The PDK used here is IHP SG13G2 with a modified .lib file: the timing, capacitance and power values were changed, while the .lef, .gds and wire RC files are unchanged. All results below are for the modified .lib, and differ from what the original PDK gives.

**config.mk**
```make
export PLATFORM = ihp-sg13g2
export DESIGN_NAME = gated_edge_counter
export DESIGN_NICKNAME = d
export VERILOG_FILES = /design/src/rtl/gated_edge_counter.sv
export SDC_FILE = /design/constraint.sdc
export NUM_CORES = 1
export LEC_CHECK = 0
export BUFFER_PORTS_ARGS = -buffer_cell sg13g2_buf_2
export CORE_MARGIN = 24
export CORE_UTILIZATION = 64
export CTS_CLUSTER_DIAMETER = 50
export DETAILED_ROUTE_END_ITERATION = 8
export GPL_ROUTABILITY_DRIVEN = 0
export LIB_FILES = /design/modified/sg13g2_stdcell_typ_1p20V_25C.lib
export PLACE_DENSITY = 0.95
export SLEW_MARGIN = 20
export SYNTH_ARGS = -nofsm -noshare
export SYNTH_HDL_FRONTEND = slang
export SYNTH_SLANG_ARGS = --single-unit
```
**constraint.sdc**
```tcl
create_clock -name clk_i -period 1.8 [get_ports clk_i]
set_input_delay 0 -clock clk_i [delete_from_list [all_inputs] [get_ports clk_i]]
set_output_delay 0 -clock clk_i [all_outputs]
set_load 0.005 [all_outputs]
```
**src/rtl/gated_edge_counter.sv**
```systemverilog
// Gated rising-edge counter: counts edges of clean_i over a programmable gate window
// and hands each measurement to the consumer through a valid/ready handshake.
module gated_edge_counter #(
  parameter int unsigned CNT_WIDTH  = 16,
  parameter int unsigned GATE_WIDTH = 20
) (
  input  logic                  clk_i,
  input  logic                  rst_n_i,
  input  logic                  clean_i,
  input  logic                  enable_i,
  input  logic [GATE_WIDTH-1:0] gate_len_i,
  output logic [CNT_WIDTH-1:0]  count_o,
  output logic                  overflow_o,
  output logic                  valid_o,
  input  logic                  ready_i,
  output logic                  busy_o
);

  typedef enum logic [1:0] {
    IDLE,
    ARM,
    GATE,
    HOLD
  } state_t;

  state_t                 state;
  logic [CNT_WIDTH-1:0]   edge_cnt;
  logic                   ovf_sticky;
  logic [GATE_WIDTH-1:0]  timer;
  logic                   clean_prev;

  logic                   rise;
  logic [CNT_WIDTH-1:0]   cnt_next;
  logic                   ovf_next;
  logic [GATE_WIDTH-1:0]  timer_load;

  assign rise       = clean_i & ~clean_prev;
  // A zero gate length behaves as a one-cycle gate.
  assign timer_load = (gate_len_i == '0) ? '0 : gate_len_i - GATE_WIDTH'(1);

  // NOTE: every signal written here gets a default first, so no latch is inferred.
  always_comb begin
    cnt_next = edge_cnt;
    ovf_next = ovf_sticky;
    if (rise) begin
      if (&edge_cnt) ovf_next = 1'b1;
      else           cnt_next = edge_cnt + CNT_WIDTH'(1);
    end
  end

  // NOTE: state is updated with non-blocking assignments so every register samples
  // pre-edge values regardless of statement order.
  always_ff @(posedge clk_i) begin
    if (!rst_n_i) begin
      state      <= IDLE;
      edge_cnt   <= '0;
      ovf_sticky <= 1'b0;
      timer      <= '0;
      clean_prev <= 1'b0;
      count_o    <= '0;
      overflow_o <= 1'b0;
      valid_o    <= 1'b0;
      busy_o     <= 1'b0;
    end else begin
      clean_prev <= clean_i;
      case (state)
        IDLE: begin
          if (enable_i) begin
            state  <= ARM;
            busy_o <= 1'b1;
          end
        end
        ARM: begin
          edge_cnt   <= '0;
          ovf_sticky <= 1'b0;
          timer      <= timer_load;
          state      <= GATE;
        end
        GATE: begin
          if (!enable_i) begin
            state  <= IDLE;
            busy_o <= 1'b0;
          end else begin
            edge_cnt   <= cnt_next;
            ovf_sticky <= ovf_next;
            if (timer == '0) begin
              // Final gate cycle: its own rise is already folded into cnt_next.
              state      <= HOLD;
              busy_o     <= 1'b0;
              valid_o    <= 1'b1;
              count_o    <= cnt_next;
              overflow_o <= ovf_next;
            end else begin
              timer <= timer - GATE_WIDTH'(1);
            end
          end
        end
        HOLD: begin
          if (ready_i) begin
            valid_o <= 1'b0;
            if (enable_i) begin
              state  <= ARM;
              busy_o <= 1'b1;
            end else begin
              state  <= IDLE;
            end
          end
        end
        default: begin
          state  <= IDLE;
          busy_o <= 1'b0;
        end
      endcase
    end
  end

endmodule

```
**ihp-sg13g2_excerpts/config.mk**
```make
# Excerpt of ihp-sg13g2/config.mk
# The design's config.mk overrides what is set with ?=.
export DONT_USE_CELLS += \
sg13g2_lgcp_1 \
sg13g2_sighold \
sg13g2_slgcp_1 \
sg13g2_dfrbp_2
export CORE_MARGIN ?= 17.5
export PLACE_DENSITY ?= 0.65
export MIN_ROUTING_LAYER    ?= Metal2
export MAX_ROUTING_LAYER    ?= Metal5
```
**ihp-sg13g2_excerpts/tech.lef**
```lef
# Excerpt of ihp-sg13g2/lef/sg13g2_tech.lef
LAYER Metal2
  TYPE ROUTING ;
  DIRECTION VERTICAL ;
  PITCH 0.48 ;
  WIDTH 0.20 ;
END Metal2
LAYER Metal3
  TYPE ROUTING ;
  DIRECTION HORIZONTAL ;
  PITCH 0.42 ;
  WIDTH 0.20 ;
END Metal3
LAYER Metal4
  TYPE ROUTING ;
  DIRECTION VERTICAL ;
  PITCH 0.48 ;
  WIDTH 0.20 ;
END Metal4
LAYER Metal5
  TYPE ROUTING ;
  DIRECTION HORIZONTAL ;
  PITCH 0.42 ;
  WIDTH 0.20 ;
END Metal5
# Excerpt of ihp-sg13g2/lef/sg13g2_stdcell.lef
SITE CoreSite
  CLASS CORE ;
  SIZE 0.48 BY 3.78 ;
END CoreSite
```
**ihp-sg13g2_excerpts/setRC.tcl**
```tcl
# Excerpt of ihp-sg13g2/setRC.tcl
# Resistance in kohm and capacitance in pF, per um of wire. Final timing uses extracted values instead.
set_layer_rc -layer Metal2 -resistance 2.53519E-03 -capacitance 1.69121E-04
set_layer_rc -layer Metal3 -resistance 1.54329E-03 -capacitance 1.82832E-04
set_layer_rc -layer Metal4 -resistance 6.31424E-04 -capacitance 1.66454E-04
set_layer_rc -layer Metal5 -resistance 6.84051E-04 -capacitance 8.57431E-05
set_wire_rc -signal -resistance 2.07259E-03 -capacitance 1.73072E-04
set_wire_rc -clock -resistance 2.48603E-03 -capacitance 1.44812E-04
```
**ihp-sg13g2_excerpts/modified/cells.lib**
```liberty
/* Modified .lib (not the original IHP SG13G2 values) */
/* An excerpt, not the whole library; the values are the modified ones that the flow read. It holds,
   for a selection of cell families, the type with the most instances after synthesis of the first
   run. It also covers part of the worst setup path after synthesis of the first run. Some of that
   path's arcs have their delay table, with only the index points near the path's slews and loads.
   Where several tables fit an arc's edges, the slowest sets its delay; tables that set no delay on
   this path are left out. The other tables are samples, cut to their first index points. Other
   cells, attributes and tables are omitted. */
/* /design/modified/sg13g2_stdcell_typ_1p20V_25C.lib (modified) */
library (sg13g2_stdcell_typ_1p20V_25C) {
  delay_model : table_lookup;
  capacitive_load_unit (1,pf);
  leakage_power_unit : "1pW";
  time_unit : "1ns";
  voltage_unit : "1V";
  nom_voltage : 1.2;
  power_lut_template (POWER_7x7ds1) {
    variable_1 : input_transition_time;
    variable_2 : total_output_net_capacitance;
  }
  lu_table_template (TIMING_DELAY_7x7ds1) {
    variable_1 : input_net_transition;
    variable_2 : total_output_net_capacitance;
  }
  power_lut_template (passive_POWER_7x1ds1) {
    variable_1 : input_transition_time;
  }
  cell (sg13g2_a21oi_1) {
    area : 9.072;
    cell_leakage_power : 108.753;
    pin (Y) {
      direction : "output";
      function : "!((A1*A2)+B1)";
      internal_power () {
        related_pin : "B1";
        rise_power (POWER_7x7ds1) {
          index_1 ("0.0186, 0.0966, 0.174");
          index_2 ("0.001, 0.0234, 0.039");
          values ( \
            "0.0014772, 0.00177194, 0.00174475", \
            "0.00143805, 0.00160801, 0.00163964", \
            "0.00153949, 0.00155758, 0.00159678" \
          );
        }
      }
    }
    pin (A1) {
      direction : "input";
      capacitance : 0.00268239;
      rise_capacitance : 0.00265747;
      fall_capacitance : 0.00270731;
    }
    pin (A2) {
      direction : "input";
      capacitance : 0.00271405;
      rise_capacitance : 0.00275528;
      fall_capacitance : 0.00267281;
    }
    pin (B1) {
      direction : "input";
      capacitance : 0.00256168;
      rise_capacitance : 0.00262443;
      fall_capacitance : 0.00249893;
    }
  }
  cell (sg13g2_a22oi_1) {
    area : 10.8486;
    pin (Y) {
      direction : "output";
      function : "!((A1*A2)+(B1*B2))";
      timing () {
        related_pin : "B1";
        timing_sense : negative_unate;
        timing_type : combinational;
        when : "(A1 * !A2)";
        cell_rise (TIMING_DELAY_7x7ds1) {
          index_1 ("0.0186, 0.0966");
          index_2 ("0.001, 0.0234, 0.039");
          values ( \
            "0.0307866, 0.102214, 0.150922", \
            "0.0473005, 0.121623, 0.170482" \
          );
        }
      }
    }
    pin (A1) {
      direction : "input";
      capacitance : 0.00276221;
      rise_capacitance : 0.00274171;
      fall_capacitance : 0.00278272;
    }
    pin (A2) {
      direction : "input";
      capacitance : 0.00275516;
      rise_capacitance : 0.00280088;
      fall_capacitance : 0.00270945;
    }
    pin (B1) {
      direction : "input";
      capacitance : 0.0027037;
      rise_capacitance : 0.00282579;
      fall_capacitance : 0.00258162;
    }
    pin (B2) {
      direction : "input";
      capacitance : 0.0026837;
      rise_capacitance : 0.00274012;
      fall_capacitance : 0.00262728;
    }
  }
  cell (sg13g2_and2_1) {
    area : 9.072;
    cell_leakage_power : 70.1811;
    pin (X) {
      direction : "output";
      function : "(A*B)";
      timing () {
        related_pin : "B";
        timing_sense : positive_unate;
        timing_type : combinational;
        cell_fall (TIMING_DELAY_7x7ds1) {
          index_1 ("0.0186, 0.0966");
          index_2 ("0.001, 0.0234, 0.039");
          values ( \
            "0.053457, 0.10263, 0.133126", \
            "0.0847083, 0.134865, 0.165486" \
          );
        }
      }
    }
    pin (A) {
      direction : "input";
      capacitance : 0.00233916;
      rise_capacitance : 0.00234082;
      fall_capacitance : 0.00233748;
    }
    pin (B) {
      direction : "input";
      capacitance : 0.00233323;
      rise_capacitance : 0.00238234;
      fall_capacitance : 0.00228412;
    }
  }
  cell (sg13g2_buf_1) {
    area : 7.2576;
    cell_leakage_power : 69.4997;
    pin (X) {
      direction : "output";
      function : "A";
      timing () {
        related_pin : "A";
        timing_sense : positive_unate;
        timing_type : combinational;
        cell_fall (TIMING_DELAY_7x7ds1) {
          index_1 ("0.0186, 0.0966");
          index_2 ("0.001, 0.0234");
          values ( \
            "0.0363618, 0.0744448", \
            "0.0589821, 0.0980738" \
          );
        }
      }
    }
    pin (A) {
      direction : "input";
      capacitance : 0.00215022;
      rise_capacitance : 0.00217809;
      fall_capacitance : 0.00212235;
    }
  }
  cell (sg13g2_dfrbpq_1) {
    area : 48.9888;
    cell_leakage_power : 459.464;
    pin (Q) {
      direction : "output";
      function : "IQ";
      timing () {
        related_pin : "CLK";
        timing_sense : non_unate;
        timing_type : rising_edge;
        cell_rise (TIMING_DELAY_7x7ds1) {
          index_1 ("0.0186, 0.0966");
          index_2 ("0.001, 0.0234");
          values ( \
            "0.0828454, 0.117425", \
            "0.102758, 0.137642" \
          );
        }
      }
    }
    pin (CLK) {
      direction : "input";
      capacitance : 0.00207726;
      rise_capacitance : 0.00222701;
      fall_capacitance : 0.00190255;
      internal_power () {
        rise_power (passive_POWER_7x1ds1) {
          index_1 ("0.0186, 0.0966, 0.174");
          values ( \
            "0.00695948, 0.00671611, 0.00673275" \
          );
        }
      }
    }
    pin (D) {
      direction : "input";
      capacitance : 0.00106471;
      rise_capacitance : 0.00105715;
      fall_capacitance : 0.00107229;
    }
    pin (RESET_B) {
      direction : "input";
      capacitance : 0.00381499;
      rise_capacitance : 0.00382244;
      fall_capacitance : 0.00380879;
    }
    ff (IQ,IQN) {
      clear : "RESET_B'";
      clocked_on : "CLK";
      next_state : "D";
    }
  }
  cell (sg13g2_inv_1) {
    area : 5.4432;
    cell_leakage_power : 49.7725;
    pin (Y) {
      direction : "output";
      function : "!(A)";
      timing () {
        related_pin : "A";
        timing_sense : negative_unate;
        timing_type : combinational;
        cell_rise (TIMING_DELAY_7x7ds1) {
          index_1 ("0.0186, 0.0966, 0.174");
          index_2 ("0.001, 0.0234");
          values ( \
            "0.0187139, 0.0772562", \
            "0.0362484, 0.115915", \
            "0.045008, 0.146537" \
          );
        }
      }
    }
    pin (A) {
      direction : "input";
      capacitance : 0.00226529;
      rise_capacitance : 0.00230617;
      fall_capacitance : 0.00222441;
    }
  }
  cell (sg13g2_mux2_1) {
    area : 18.144;
    cell_leakage_power : 157.657;
    pin (X) {
      direction : "output";
      function : "(!S*A0)+(S*A1)";
      timing () {
        related_pin : "A0";
        timing_sense : positive_unate;
        timing_type : combinational;
        cell_rise (TIMING_DELAY_7x7ds1) {
          index_1 ("0.0186, 0.0966, 0.174");
          index_2 ("0.001, 0.0234, 0.039");
          values ( \
            "0.0629876, 0.119291, 0.154682", \
            "0.0913016, 0.14787, 0.183338", \
            "0.110569, 0.16785, 0.203431" \
          );
        }
      }
    }
    pin (A0) {
      direction : "input";
      capacitance : 0.00219663;
      rise_capacitance : 0.00223018;
      fall_capacitance : 0.00216308;
    }
    pin (A1) {
      direction : "input";
      capacitance : 0.00227884;
      rise_capacitance : 0.00231225;
      fall_capacitance : 0.00224543;
    }
    pin (S) {
      direction : "input";
      capacitance : 0.00398974;
      rise_capacitance : 0.00402631;
      fall_capacitance : 0.00395318;
    }
  }
  cell (sg13g2_nand2_1) {
    area : 7.2576;
    cell_leakage_power : 72.3086;
    pin (Y) {
      direction : "output";
      function : "!(A*B)";
      timing () {
        related_pin : "A";
        timing_sense : negative_unate;
        timing_type : combinational;
        cell_rise (TIMING_DELAY_7x7ds1) {
          index_1 ("0.0186, 0.0966");
          index_2 ("0.001, 0.0234, 0.039");
          values ( \
            "0.0145395, 0.0555906, 0.0832614", \
            "0.0279716, 0.0828883, 0.111546" \
          );
        }
      }
    }
    pin (A) {
      direction : "input";
      capacitance : 0.00320338;
      rise_capacitance : 0.00324968;
      fall_capacitance : 0.00315708;
    }
    pin (B) {
      direction : "input";
      capacitance : 0.00330571;
      rise_capacitance : 0.00343659;
      fall_capacitance : 0.00317482;
    }
  }
  cell (sg13g2_nor2_1) {
    area : 7.2576;
    cell_leakage_power : 55.5587;
    pin (Y) {
      direction : "output";
      function : "!(A+B)";
      timing () {
        related_pin : "A";
        timing_sense : negative_unate;
        timing_type : combinational;
        cell_rise (TIMING_DELAY_7x7ds1) {
          index_1 ("0.0186, 0.0966");
          index_2 ("0.001, 0.0234");
          values ( \
            "0.0268467, 0.110667", \
            "0.0419908, 0.130586" \
          );
        }
      }
    }
    pin (A) {
      direction : "input";
      capacitance : 0.00218929;
      rise_capacitance : 0.00216877;
      fall_capacitance : 0.00220981;
    }
    pin (B) {
      direction : "input";
      capacitance : 0.00210172;
      rise_capacitance : 0.00215479;
      fall_capacitance : 0.00204864;
    }
  }
  cell (sg13g2_o21ai_1) {
    area : 9.072;
    cell_leakage_power : 87.3816;
    pin (Y) {
      direction : "output";
      function : "!((A1+A2)*B1)";
      timing () {
        related_pin : "A2";
        timing_sense : negative_unate;
        timing_type : combinational;
        cell_fall (TIMING_DELAY_7x7ds1) {
          index_1 ("0.0186, 0.0966");
          index_2 ("0.001, 0.0234");
          values ( \
            "0.0365698, 0.124316", \
            "0.058186, 0.156929" \
          );
        }
      }
      internal_power () {
        related_pin : "B1";
        rise_power (POWER_7x7ds1) {
          index_1 ("0.0186, 0.0966, 0.174");
          index_2 ("0.001, 0.0234");
          values ( \
            "0.00162257, 0.00211461", \
            "0.00147563, 0.00188848", \
            "0.00161769, 0.00174989" \
          );
        }
      }
    }
    pin (A1) {
      direction : "input";
      capacitance : 0.00262981;
      rise_capacitance : 0.00270206;
      fall_capacitance : 0.00255756;
    }
    pin (A2) {
      direction : "input";
      capacitance : 0.00260567;
      rise_capacitance : 0.00275148;
      fall_capacitance : 0.00245985;
    }
    pin (B1) {
      direction : "input";
      capacitance : 0.00250351;
      rise_capacitance : 0.0025737;
      fall_capacitance : 0.00243332;
    }
  }
  cell (sg13g2_or2_1) {
    area : 9.072;
    cell_leakage_power : 73.5328;
    pin (X) {
      direction : "output";
      function : "(A+B)";
    }
    pin (A) {
      direction : "input";
      capacitance : 0.00187625;
      rise_capacitance : 0.00186907;
      fall_capacitance : 0.00188342;
    }
    pin (B) {
      direction : "input";
      capacitance : 0.00174581;
      rise_capacitance : 0.00178521;
      fall_capacitance : 0.00170641;
    }
  }
  cell (sg13g2_or4_1) {
    area : 14.5152;
    pin (X) {
      direction : "output";
      function : "(A+B+C+D)";
      timing () {
        related_pin : "A";
        timing_sense : positive_unate;
        timing_type : combinational;
        cell_fall (TIMING_DELAY_7x7ds1) {
          index_1 ("0.0186, 0.0966");
          index_2 ("0.001, 0.0234");
          values ( \
            "0.167692, 0.245963", \
            "0.191259, 0.26951" \
          );
        }
      }
    }
    pin (A) {
      direction : "input";
      capacitance : 0.00196677;
      rise_capacitance : 0.00197678;
      fall_capacitance : 0.00195676;
    }
    pin (B) {
      direction : "input";
      capacitance : 0.00189783;
      rise_capacitance : 0.00192451;
      fall_capacitance : 0.00187117;
    }
    pin (C) {
      direction : "input";
      capacitance : 0.00187294;
      rise_capacitance : 0.00191168;
      fall_capacitance : 0.0018342;
    }
    pin (D) {
      direction : "input";
      capacitance : 0.00181054;
      rise_capacitance : 0.00188979;
      fall_capacitance : 0.00173129;
    }
  }
  cell (sg13g2_tiehi) {
    area : 7.2576;
    cell_leakage_power : 43.5496;
    pin (L_HI) {
      direction : "output";
      function : "1";
    }
  }
  cell (sg13g2_xnor2_1) {
    area : 14.5152;
    cell_leakage_power : 91.5405;
    pin (Y) {
      direction : "output";
      function : "!(A^B)";
      timing () {
        related_pin : "A";
        timing_sense : non_unate;
        timing_type : combinational;
        cell_rise (TIMING_DELAY_7x7ds1) {
          index_1 ("0.0186, 0.0966");
          index_2 ("0.001, 0.0234");
          values ( \
            "0.0299179, 0.102528", \
            "0.0450658, 0.120221" \
          );
        }
      }
    }
    pin (A) {
      direction : "input";
      capacitance : 0.00539692;
      rise_capacitance : 0.00542878;
      fall_capacitance : 0.00536506;
    }
    pin (B) {
      direction : "input";
      capacitance : 0.00488478;
      rise_capacitance : 0.00490523;
      fall_capacitance : 0.00486433;
    }
  }
}
```
(results with the modified .lib)
# Cells and area after synthesis of the first run, for the excerpt's cell types

Instances and area:

| library cell                  | count | total area (sq um) |
|---|---|---|
| o21ai_1                       | 68    | 616.9 |
| dfrbpq_1                      | 59    | 2890.3 |
| buf_1                         | 37    | 268.5 |
| nor2_1                        | 37    | 268.5 |
| a21oi_1                       | 34    | 308.4 |
| nand2_1                       | 33    | 239.5 |
| a22oi_1                       | 19    | 206.1 |
| inv_1                         | 17    | 92.5 |
| xnor2_1                       | 15    | 217.7 |
| and2_1                        | 12    | 108.9 |
| or2_1                         | 8     | 72.6 |
| mux2_1                        | 5     | 90.7 |
| or4_1                         | 5     | 72.6 |
| tiehi                         | 1     | 7.3 |
| types not in the excerpt (16) | 135   | 1460.6 |
| total                         | 485   | 6921.2 |

# Slew, load and delay along the worst setup path after synthesis of the first run

Ideal clock, no wire load.

Kind: input to register
Input arrival: 0.0000 ns

Arcs:

| library cell | pins    | edge in and out | slew at the input (ns) | output load (pF) | cell delay (ns) | arrival at the output (ns) |
|---|---|---|---|---|---|---|
| or4_1        | A -> X  | fall -> fall    | 0.0000                 | 0.0021           | 0.1660          | 0.1660 |
| buf_1        | A -> X  | fall -> fall    | 0.0353                 | 0.0083           | 0.0537          | 0.2197 |
| or4_1        | C -> X  | fall -> fall    | 0.0249                 | 0.0034           | 0.1597          | 0.3794 |
| buf_4        | A -> X  | fall -> fall    | 0.0390                 | 0.0198           | 0.0589          | 0.4383 |
| or4_1        | B -> X  | fall -> fall    | 0.0212                 | 0.0086           | 0.1907          | 0.6290 |
| and2_1       | B -> X  | fall -> fall    | 0.0541                 | 0.0034           | 0.0729          | 0.7019 |
| buf_4        | A -> X  | fall -> fall    | 0.0208                 | 0.0269           | 0.0562          | 0.7581 |
| a22oi_1      | B1 -> Y | fall -> rise    | 0.0243                 | 0.0028           | 0.0376          | 0.7958 |
| o21ai_1      | A2 -> Y | rise -> fall    | 0.0347                 | 0.0011           | 0.0413          | 0.8371 |

Arrival: 0.8371 ns
Data required time: 1.7356 ns
Path slack: 0.8985 ns

(results with the modified .lib)
==> results of run 1 <==
[how the worst max path moves through the flow]
stage                   from         end  slack (ns)  cells past startpoint
4_1_cts             timer[0]  count_o[7]        0.53                      7
2_1_floorplan  gate_len_i[7]    timer[1]        0.90                      9
5_1_grt             timer[1]  count_o[7]        0.40                      7
3_3_place_gp   gate_len_i[0]    timer[2]        0.67                      8
3_5_place_dp        timer[0]  count_o[7]        0.53                      7
6_report            timer[1]  count_o[7]        0.51                      7
[area by class of cell]
| class | count | area [um2] | area share |
|---|---|---|---|
| Clock buffer | 22 | 428 | 0.0504 |
| Timing Repair Buffer | 100 | 1070 | 0.125 |
| Tie cell | 59 | 428 | 0.0504 |
| Multi-Input combinational cell | 365 | 3600 | 0.423 |
| Sequential cell | 59 | 2890 | 0.340 |
| Inverter | 17 | 92.5 | 0.0109 |
[state kept, by name (all words and copies together), names as in the netlist]
register	count
valid_o	1
count_o	16
ovf_sticky	1
state	2
timer	20
edge_cnt	16
busy_o	1
clean_prev	1
overflow_o	1
[layer usage]
| metal | track usage | routed length (um) | up-vias |
|---|---|---|---|
| Metal3 | 0.136 | 6520 | 286 |
| Metal2 | 0.238 | 7850 | 1844 |
| Metal5 | 0 | 8 | - |
| Metal1 | - | - | 1973 |
| Metal4 | 0.00638 | 1310 | 2 |
[critical path: cells and delay by family (launching register included)]
family,cells,cell delay [ns]
AO/OA/AOI/OAI,1,0.06
buffers and inverters,1,0.13
flip-flops,1,0.11
AND/OR/NAND/NOR,5,0.94
[stage by stage]
step,worst slack (ns),cells,utilization
floorplan,0.898,543,-
global route,0.402,622,0.835
global placement,0.672,571,0.746
CTS,0.531,622,0.835
detailed placement,0.534,571,0.746
finish,0.511,622,0.835
[power breakdown]
part / internal, mW / total (mW) / switching, mW
clock: 0.554 / 0.893 / 0.339
sequential: 1.19 / 1.24 / 0.0430
combinational: 0.194 / 0.575 / 0.381
total: 1.94 / 2.70 / 0.763
[placed cells by master, fill, tap and decap left out, drive strengths merged]
cell type / synthesis / layout
nand4: 5 / 5
a21o: 14 / 14
and3: 5 / 5
nand2b: 17 / 17
a221oi: 8 / 8
mux2: 5 / 5
and2: 12 / 12
xnor2: 15 / 15
xor2: 5 / 5
nor2: 37 / 37
a21oi: 34 / 34
nor3: 20 / 20
and4: 6 / 6
or3: 5 / 5
nor4: 10 / 10
or2: 8 / 8
nand2: 33 / 33
tiehi: 1 / 59
nand3: 24 / 24
dfrbpq: 59 / 59
dlygate4sd3: 0 / 29
nor2b: 8 / 8
inv: 17 / 17
nand3b: 2 / 2
or4: 5 / 5
o21ai: 68 / 68
buf: 43 / 93
a22oi: 19 / 19
[logic make-up after synthesis]
| kind of cell | after synthesis | share of synthesized area |
|---|---|---|
| AOI/OAI and AO/OA | 143 | 0.206 |
| xor gates and xnor gates | 20 | 0.0419 |
| buffers and inverters | 60 | 0.0616 |
| DFF | 59 | 0.418 |
| muxes | 5 | 0.0131 |
| other | 1 | 0.00105 |
| and+or+nand+nor | 197 | 0.259 |
==> reports/summary.txt, run 1 <==
Total GRT Usage: 0.0920
die area: 0.0231 mm2
Post-Synthesis Cells: 485
PostCTS Resize Cnt: 0
hold buffer count at cts: 29
Buffers on Ports: 43
core region area: 0.0102 mm2
maximum clock frequency: 776 MHz
hold crit path type: in -> reg
critical path type: reg -> reg
setup TNS: 0 ns
# Max-Cap Violations: 0
outcome: finished with violations
TritonRoute pass-1 iters: 4
overall power: 2.70 mW
hold depth: 5
vias after detailed routing: 4105
most common cell in the netlist: o21ai_1
initial DRC count: 406
RSZ-0062 raised after global routing: no
Detail Route Antenna Nets: 0
total CTS buffers: 17
Starting Density: 0.679
Unique masters post-synth: 30
placed wire-length estimate: 11400 um
post-synth top area share: 0.418
leakage: 127 nW
most frequent CP cell: nor2b_1
Seq/Total Area, Yosys: 0.418
list of most frequent post-synthesis cells: 68 x o21ai_1, 59 x dfrbpq_1, 37 x buf_1, 37 x nor2_1, 34 x a21oi_1
clk sink count: 59
Required @ worst endpoint: 1.95 ns
Fin. Hold Viols: 0
P&R area growth vs syn: 22.9%
setup slack, reg-to-reg: 0.51 ns
hold path start: gate_len_i[13]
Worst-Skew Late Latency: 0.21 ns
DRC Markers: 0
fraction of layout cells with a size suffix above 1: 0.0981
critical path arrival: 1.44 ns
NumNets Final: 644
Slew headroom: 0.826
max-fanout violation count: 1
H-tree levels: 4
actual slew at the worst max-slew pin: 0.436 ns
Syn Area/Cell: 14.3 um2
final critical-path share of the clock period: 0.716
Mapped Area: 0.00692 mm2
dpl cell area: 0.00760 mm2
Yosys reg bits: 59
Final Cell Area: 0.00850 mm2
first-pass GRT wire length: 24700 um
vias in the first global route: 3874
max incr delay on CP: 0.36 ns
Finish-stage setup viols: 0
R2R Path End: count_o[7]
Die H: 152 um
initial antenna violation count: 0
critical-path cell list: nor4_1 > nand4_1 > nor3_1 > nor2b_1 > buf_1 > o21ai_1 > nor2b_1
clk buf depth: 2
Tapcell Cnt: 0
I/O Pins: 44
postcts setup bufs: 0
GRT Residual Overflow: 0
CP Max Fanout: 8
# diodes: 0
Clock Tree Root: buf_4
worst hold endpoint: timer[13]
Post-Route Skew: 0.00334 ns
largest net degree at the start of global routing: 17
TritonCTS clock tree: done
CP max stage cell: nor4_1
endpoint class of the critical path: flip-flop
row count: 26
Die Span X: 152 um
hold slack: 0.0144 ns
Max VDD drop: 4.65 mV
vias per cell: 6.60
failing checks: fanout limit
CTS clock-pin slew for the worst setup and hold paths: 0.02 ns
WL final: 15700 um
PD cells: 318 mW/mm2
Slew Limit Fails: 0
fillcell total: 357
yosys warns: 1
top cells by area, synth: dfrbpq_1 42%, o21ai_1 8.9%, a21oi_1 4.5%, buf_1 3.9%, nor2_1 3.9%
Setup crit start kind: flip-flop
FF-to-FF Start: timer[1]
ys flop type: dfrbpq_1
Reg2Reg Depth: 7
routed length per instance: 25.2 um
Yosys top cell by area: dfrbpq_1
fin crit period: 1.29 ns
Power figures use the tool's default switching activity.
==> run 2, diff against run 1 <==
--- a/config.mk
+++ b/config.mk
@@ -7,12 +7,12 @@
 export LEC_CHECK = 0
 export BUFFER_PORTS_ARGS = -buffer_cell sg13g2_buf_2
 export CORE_MARGIN = 24
-export CORE_UTILIZATION = 64
+export CORE_UTILIZATION = 60
 export CTS_CLUSTER_DIAMETER = 50
 export DETAILED_ROUTE_END_ITERATION = 8
 export GPL_ROUTABILITY_DRIVEN = 0
 export LIB_FILES = /design/modified/sg13g2_stdcell_typ_1p20V_25C.lib
-export PLACE_DENSITY = 0.95
+export PLACE_DENSITY = 0.9
 export SLEW_MARGIN = 20
 export SYNTH_ARGS = -nofsm -noshare
 export SYNTH_HDL_FRONTEND = slang
==> constraint.sdc (replaced) <==
create_clock -name clk_i -period 1.3 [get_ports clk_i]
set_input_delay 0 -clock clk_i [delete_from_list [all_inputs] [get_ports clk_i]]
set_output_delay 0 -clock clk_i [all_outputs]
set_load 0.005 [all_outputs]
(results with the modified .lib)
==> reports/summary.txt, run 2 (synthesis results as in run 1) <==
largest register by flop count: timer
clk buf depth: 2 (unchanged)
wl on Metal2: 8400 um (+7.0%)
Worst-Skew Late Latency: 0.21 ns (about the same)
initial antenna violation count: 0 (unchanged)
largest net degree at the start of global routing: 17 (unchanged)
Metal3 WL: 5610 um (-14%)
worst hold endpoint: timer[5]
first-pass GRT wire length: 24600 um (-0.23%)
Reg2Reg Depth: 8 (+1)
Max VDD drop: 7.35 mV (+58%)
total CTS buffers: 17 (unchanged)
Multi-input gate area: 0.00360 mm2 (unchanged)
WL final: 15400 um (-1.9%)
actual slew at the worst max-slew pin: 0.243 ns (-0.193 ns)
vias in the first global route: 3872 (-0.052%)
most frequent CP cell: or4_1
critical path type: in -> reg
family with the most delay on the worst path: simple AND/OR/NAND/NOR gates
Die H: 155 um (+2.2%)
Clock Tree Root: buf_4
Register Area: 0.00289 mm2 (unchanged)
Worst Path Buf+Inv: 3 (+2)
routed length per instance: 24.5 um (-2.8%)
critical-path cell list: dlygate4sd3_1 > buf_2 > or4_1 > or4_1 > or4_1 > and2_1 > buf_1 > a21oi_1 > o21ai_1
postcts setup bufs: 0 (unchanged)
maximum clock frequency: 831 MHz
hold depth: 4 (-1)
placed wire-length estimate: 11100 um (-3.2%)
Total GRT Usage: 0.0896 (-0.00240)
row count: 27 (+3.8%)
Die Span X: 155 um (+2.2%)
fillcell total: 445 (+25%)
Setup crit start kind: primary input
Finish-stage setup viols: 0 (unchanged)
Starting Density: 0.634 (-0.0457)
outcome: finished with violations
failing checks: fanout limit
Slew Limit Fails: 0 (unchanged)
hold crit path type: in -> reg
I/O Pins: 44 (unchanged)
vias per cell: 6.54 (-0.83%)
Largest register FFs: 20 (unchanged)
Top Registers: timer (20), count_o (16), edge_cnt (16)
initial DRC count: 429 (+5.7%)
max-fanout violation count: 1 (unchanged)
Buffers on Ports: 43 (unchanged)
# Max-Cap Violations: 0 (unchanged)
DR WL Metal4: 1330 um (+1.4%)
critical path arrival: 1.35 ns (-0.09 ns)
Detail Route Antenna Nets: 0 (unchanged)
Slew headroom: 0.903 (+0.0770)
endpoint class of the critical path: flip-flop
CP max stage cell: or4_1
clk sink count: 59 (unchanged)
DRC Markers: 0 (unchanged)
fraction of layout cells with a size suffix above 1: 0.0971 (-0.000937)
die area: 0.0242 mm2 (+4.5%)
Post-Route Skew: 0.00475 ns (+0.00142 ns)
Fin. Hold Viols: 0 (unchanged)
FF-to-FF Start: state[1]
PD cells: 437 mW/mm2 (+38%)
max incr delay on CP: 0.28 ns (-0.08 ns)
hold path start: gate_len_i[5]
H-tree levels: 4 (unchanged)
TritonRoute pass-1 iters: 5 (+1)
final critical-path share of the clock period: 0.925
R2R Path End: count_o[1]
NumNets Final: 650 (+0.93%)
TritonCTS clock tree: done
setup TNS: 0 ns (unchanged)
core region area: 0.0109 mm2 (+7.2%)
# diodes: 0 (unchanged)
CTS clock-pin slew for the worst setup and hold paths: 0.02 ns (about the same)
RSZ-0062 raised after global routing: no
fin crit period: 1.20 ns
setup slack, reg-to-reg: 0.22 ns (-0.29 ns)
CP Max Fanout: 8 (unchanged)
most frequent cells in the layout: 68 x o21ai_1, 59 x dfrbpq_1, 59 x tiehi
GRT Residual Overflow: 0 (unchanged)
Required @ worst endpoint: 1.45 ns (-0.50 ns)
Post-Route Utilization: 0.784 (-0.0505)
leakage: 153 nW (+20%)
P&R area growth vs syn: 23.7%
commonest non-fill, non-tap cell in the layout: o21ai_1
vias after detailed routing: 4110 (+0.12%)
Tapcell Cnt: 0 (unchanged)
-- run 2: cell types whose count changed in the layout (fill, tap and decap cells not counted), sizes merged --
cell / change
buf: +4
dlygate4sd3: +2
-- run 2: report_power, final --
part | switching, mW | total (mW) | internal, mW
Combinational | 0.505 | 0.782 | 0.277
Sequential | 0.0642 | 1.72 | 1.65
Clock | 0.482 | 1.25 | 0.767
-- run 2: layout make-up --
cell class              instances  area share
repair buffers                106       0.132
flip-flops and latches         59       0.337
clock buffers                  22      0.0500
inverters                      17      0.0108
tie cells                      59      0.0500
multi-input cells             365       0.420
-- run 2: routing by layer --
| layer | global-route usage | vias up | share of wire |
|---|---|---|---|
| Metal5 | 0 | - | 0.0031 |
| Metal1 | - | 1976 | - |
| Metal2 | 0.253 | 1884 | 0.55 |
| Metal3 | 0.116 | 241 | 0.36 |
| Metal4 | 0.00625 | 9 | 0.086 |
-- run 2: worst max-delay path by stage --
stage | end | depth (start not counted) | start
after floorplan | timer[1] | 9 | gate_len_i[7]
after global placement | timer[1] | 8 | gate_len_i[0]
after detailed placement | timer[1] | 8 | gate_len_i[0]
after CTS | timer[1] | 9 | gate_len_i[0]
after global routing | timer[11] | 9 | gate_len_i[0]
final | timer[11] | 9 | gate_len_i[0]
-- run 2: tightest hold or removal path: cells and delay by family --
kind | cells | cell delay, ns
compound gates | 2 | 0.13
xor+xnor | 1 | 0.04
buf+inv | 1 | 0.05
-- run 2: through the flow --
stage / setup WS, ns / power (mW) / hold WS, ns / cell area [um2] / instances
final: 0.0969 / 3.75 / 0.0326 / 8570 / 628
after global routing: 0.0594 / 3.96 / 0.0315 / 8570 / 628
after CTS: 0.144 / 3.72 / 0.0192 / 8570 / 628
after detailed placement: 0.177 / 2.42 / 0.121 / 7630 / 575
after global placement: 0.218 / 2.37 / 0.116 / 7630 / 575
after floorplan: 0.398 / 2.18 / 0.0558 / 7340 / 543
-- run 2: timing repair --
action                    in CTS  in global routing
hold buffers                  31                  0
gates resized for setup        0                  0
hold endpoints to repair      27                  0
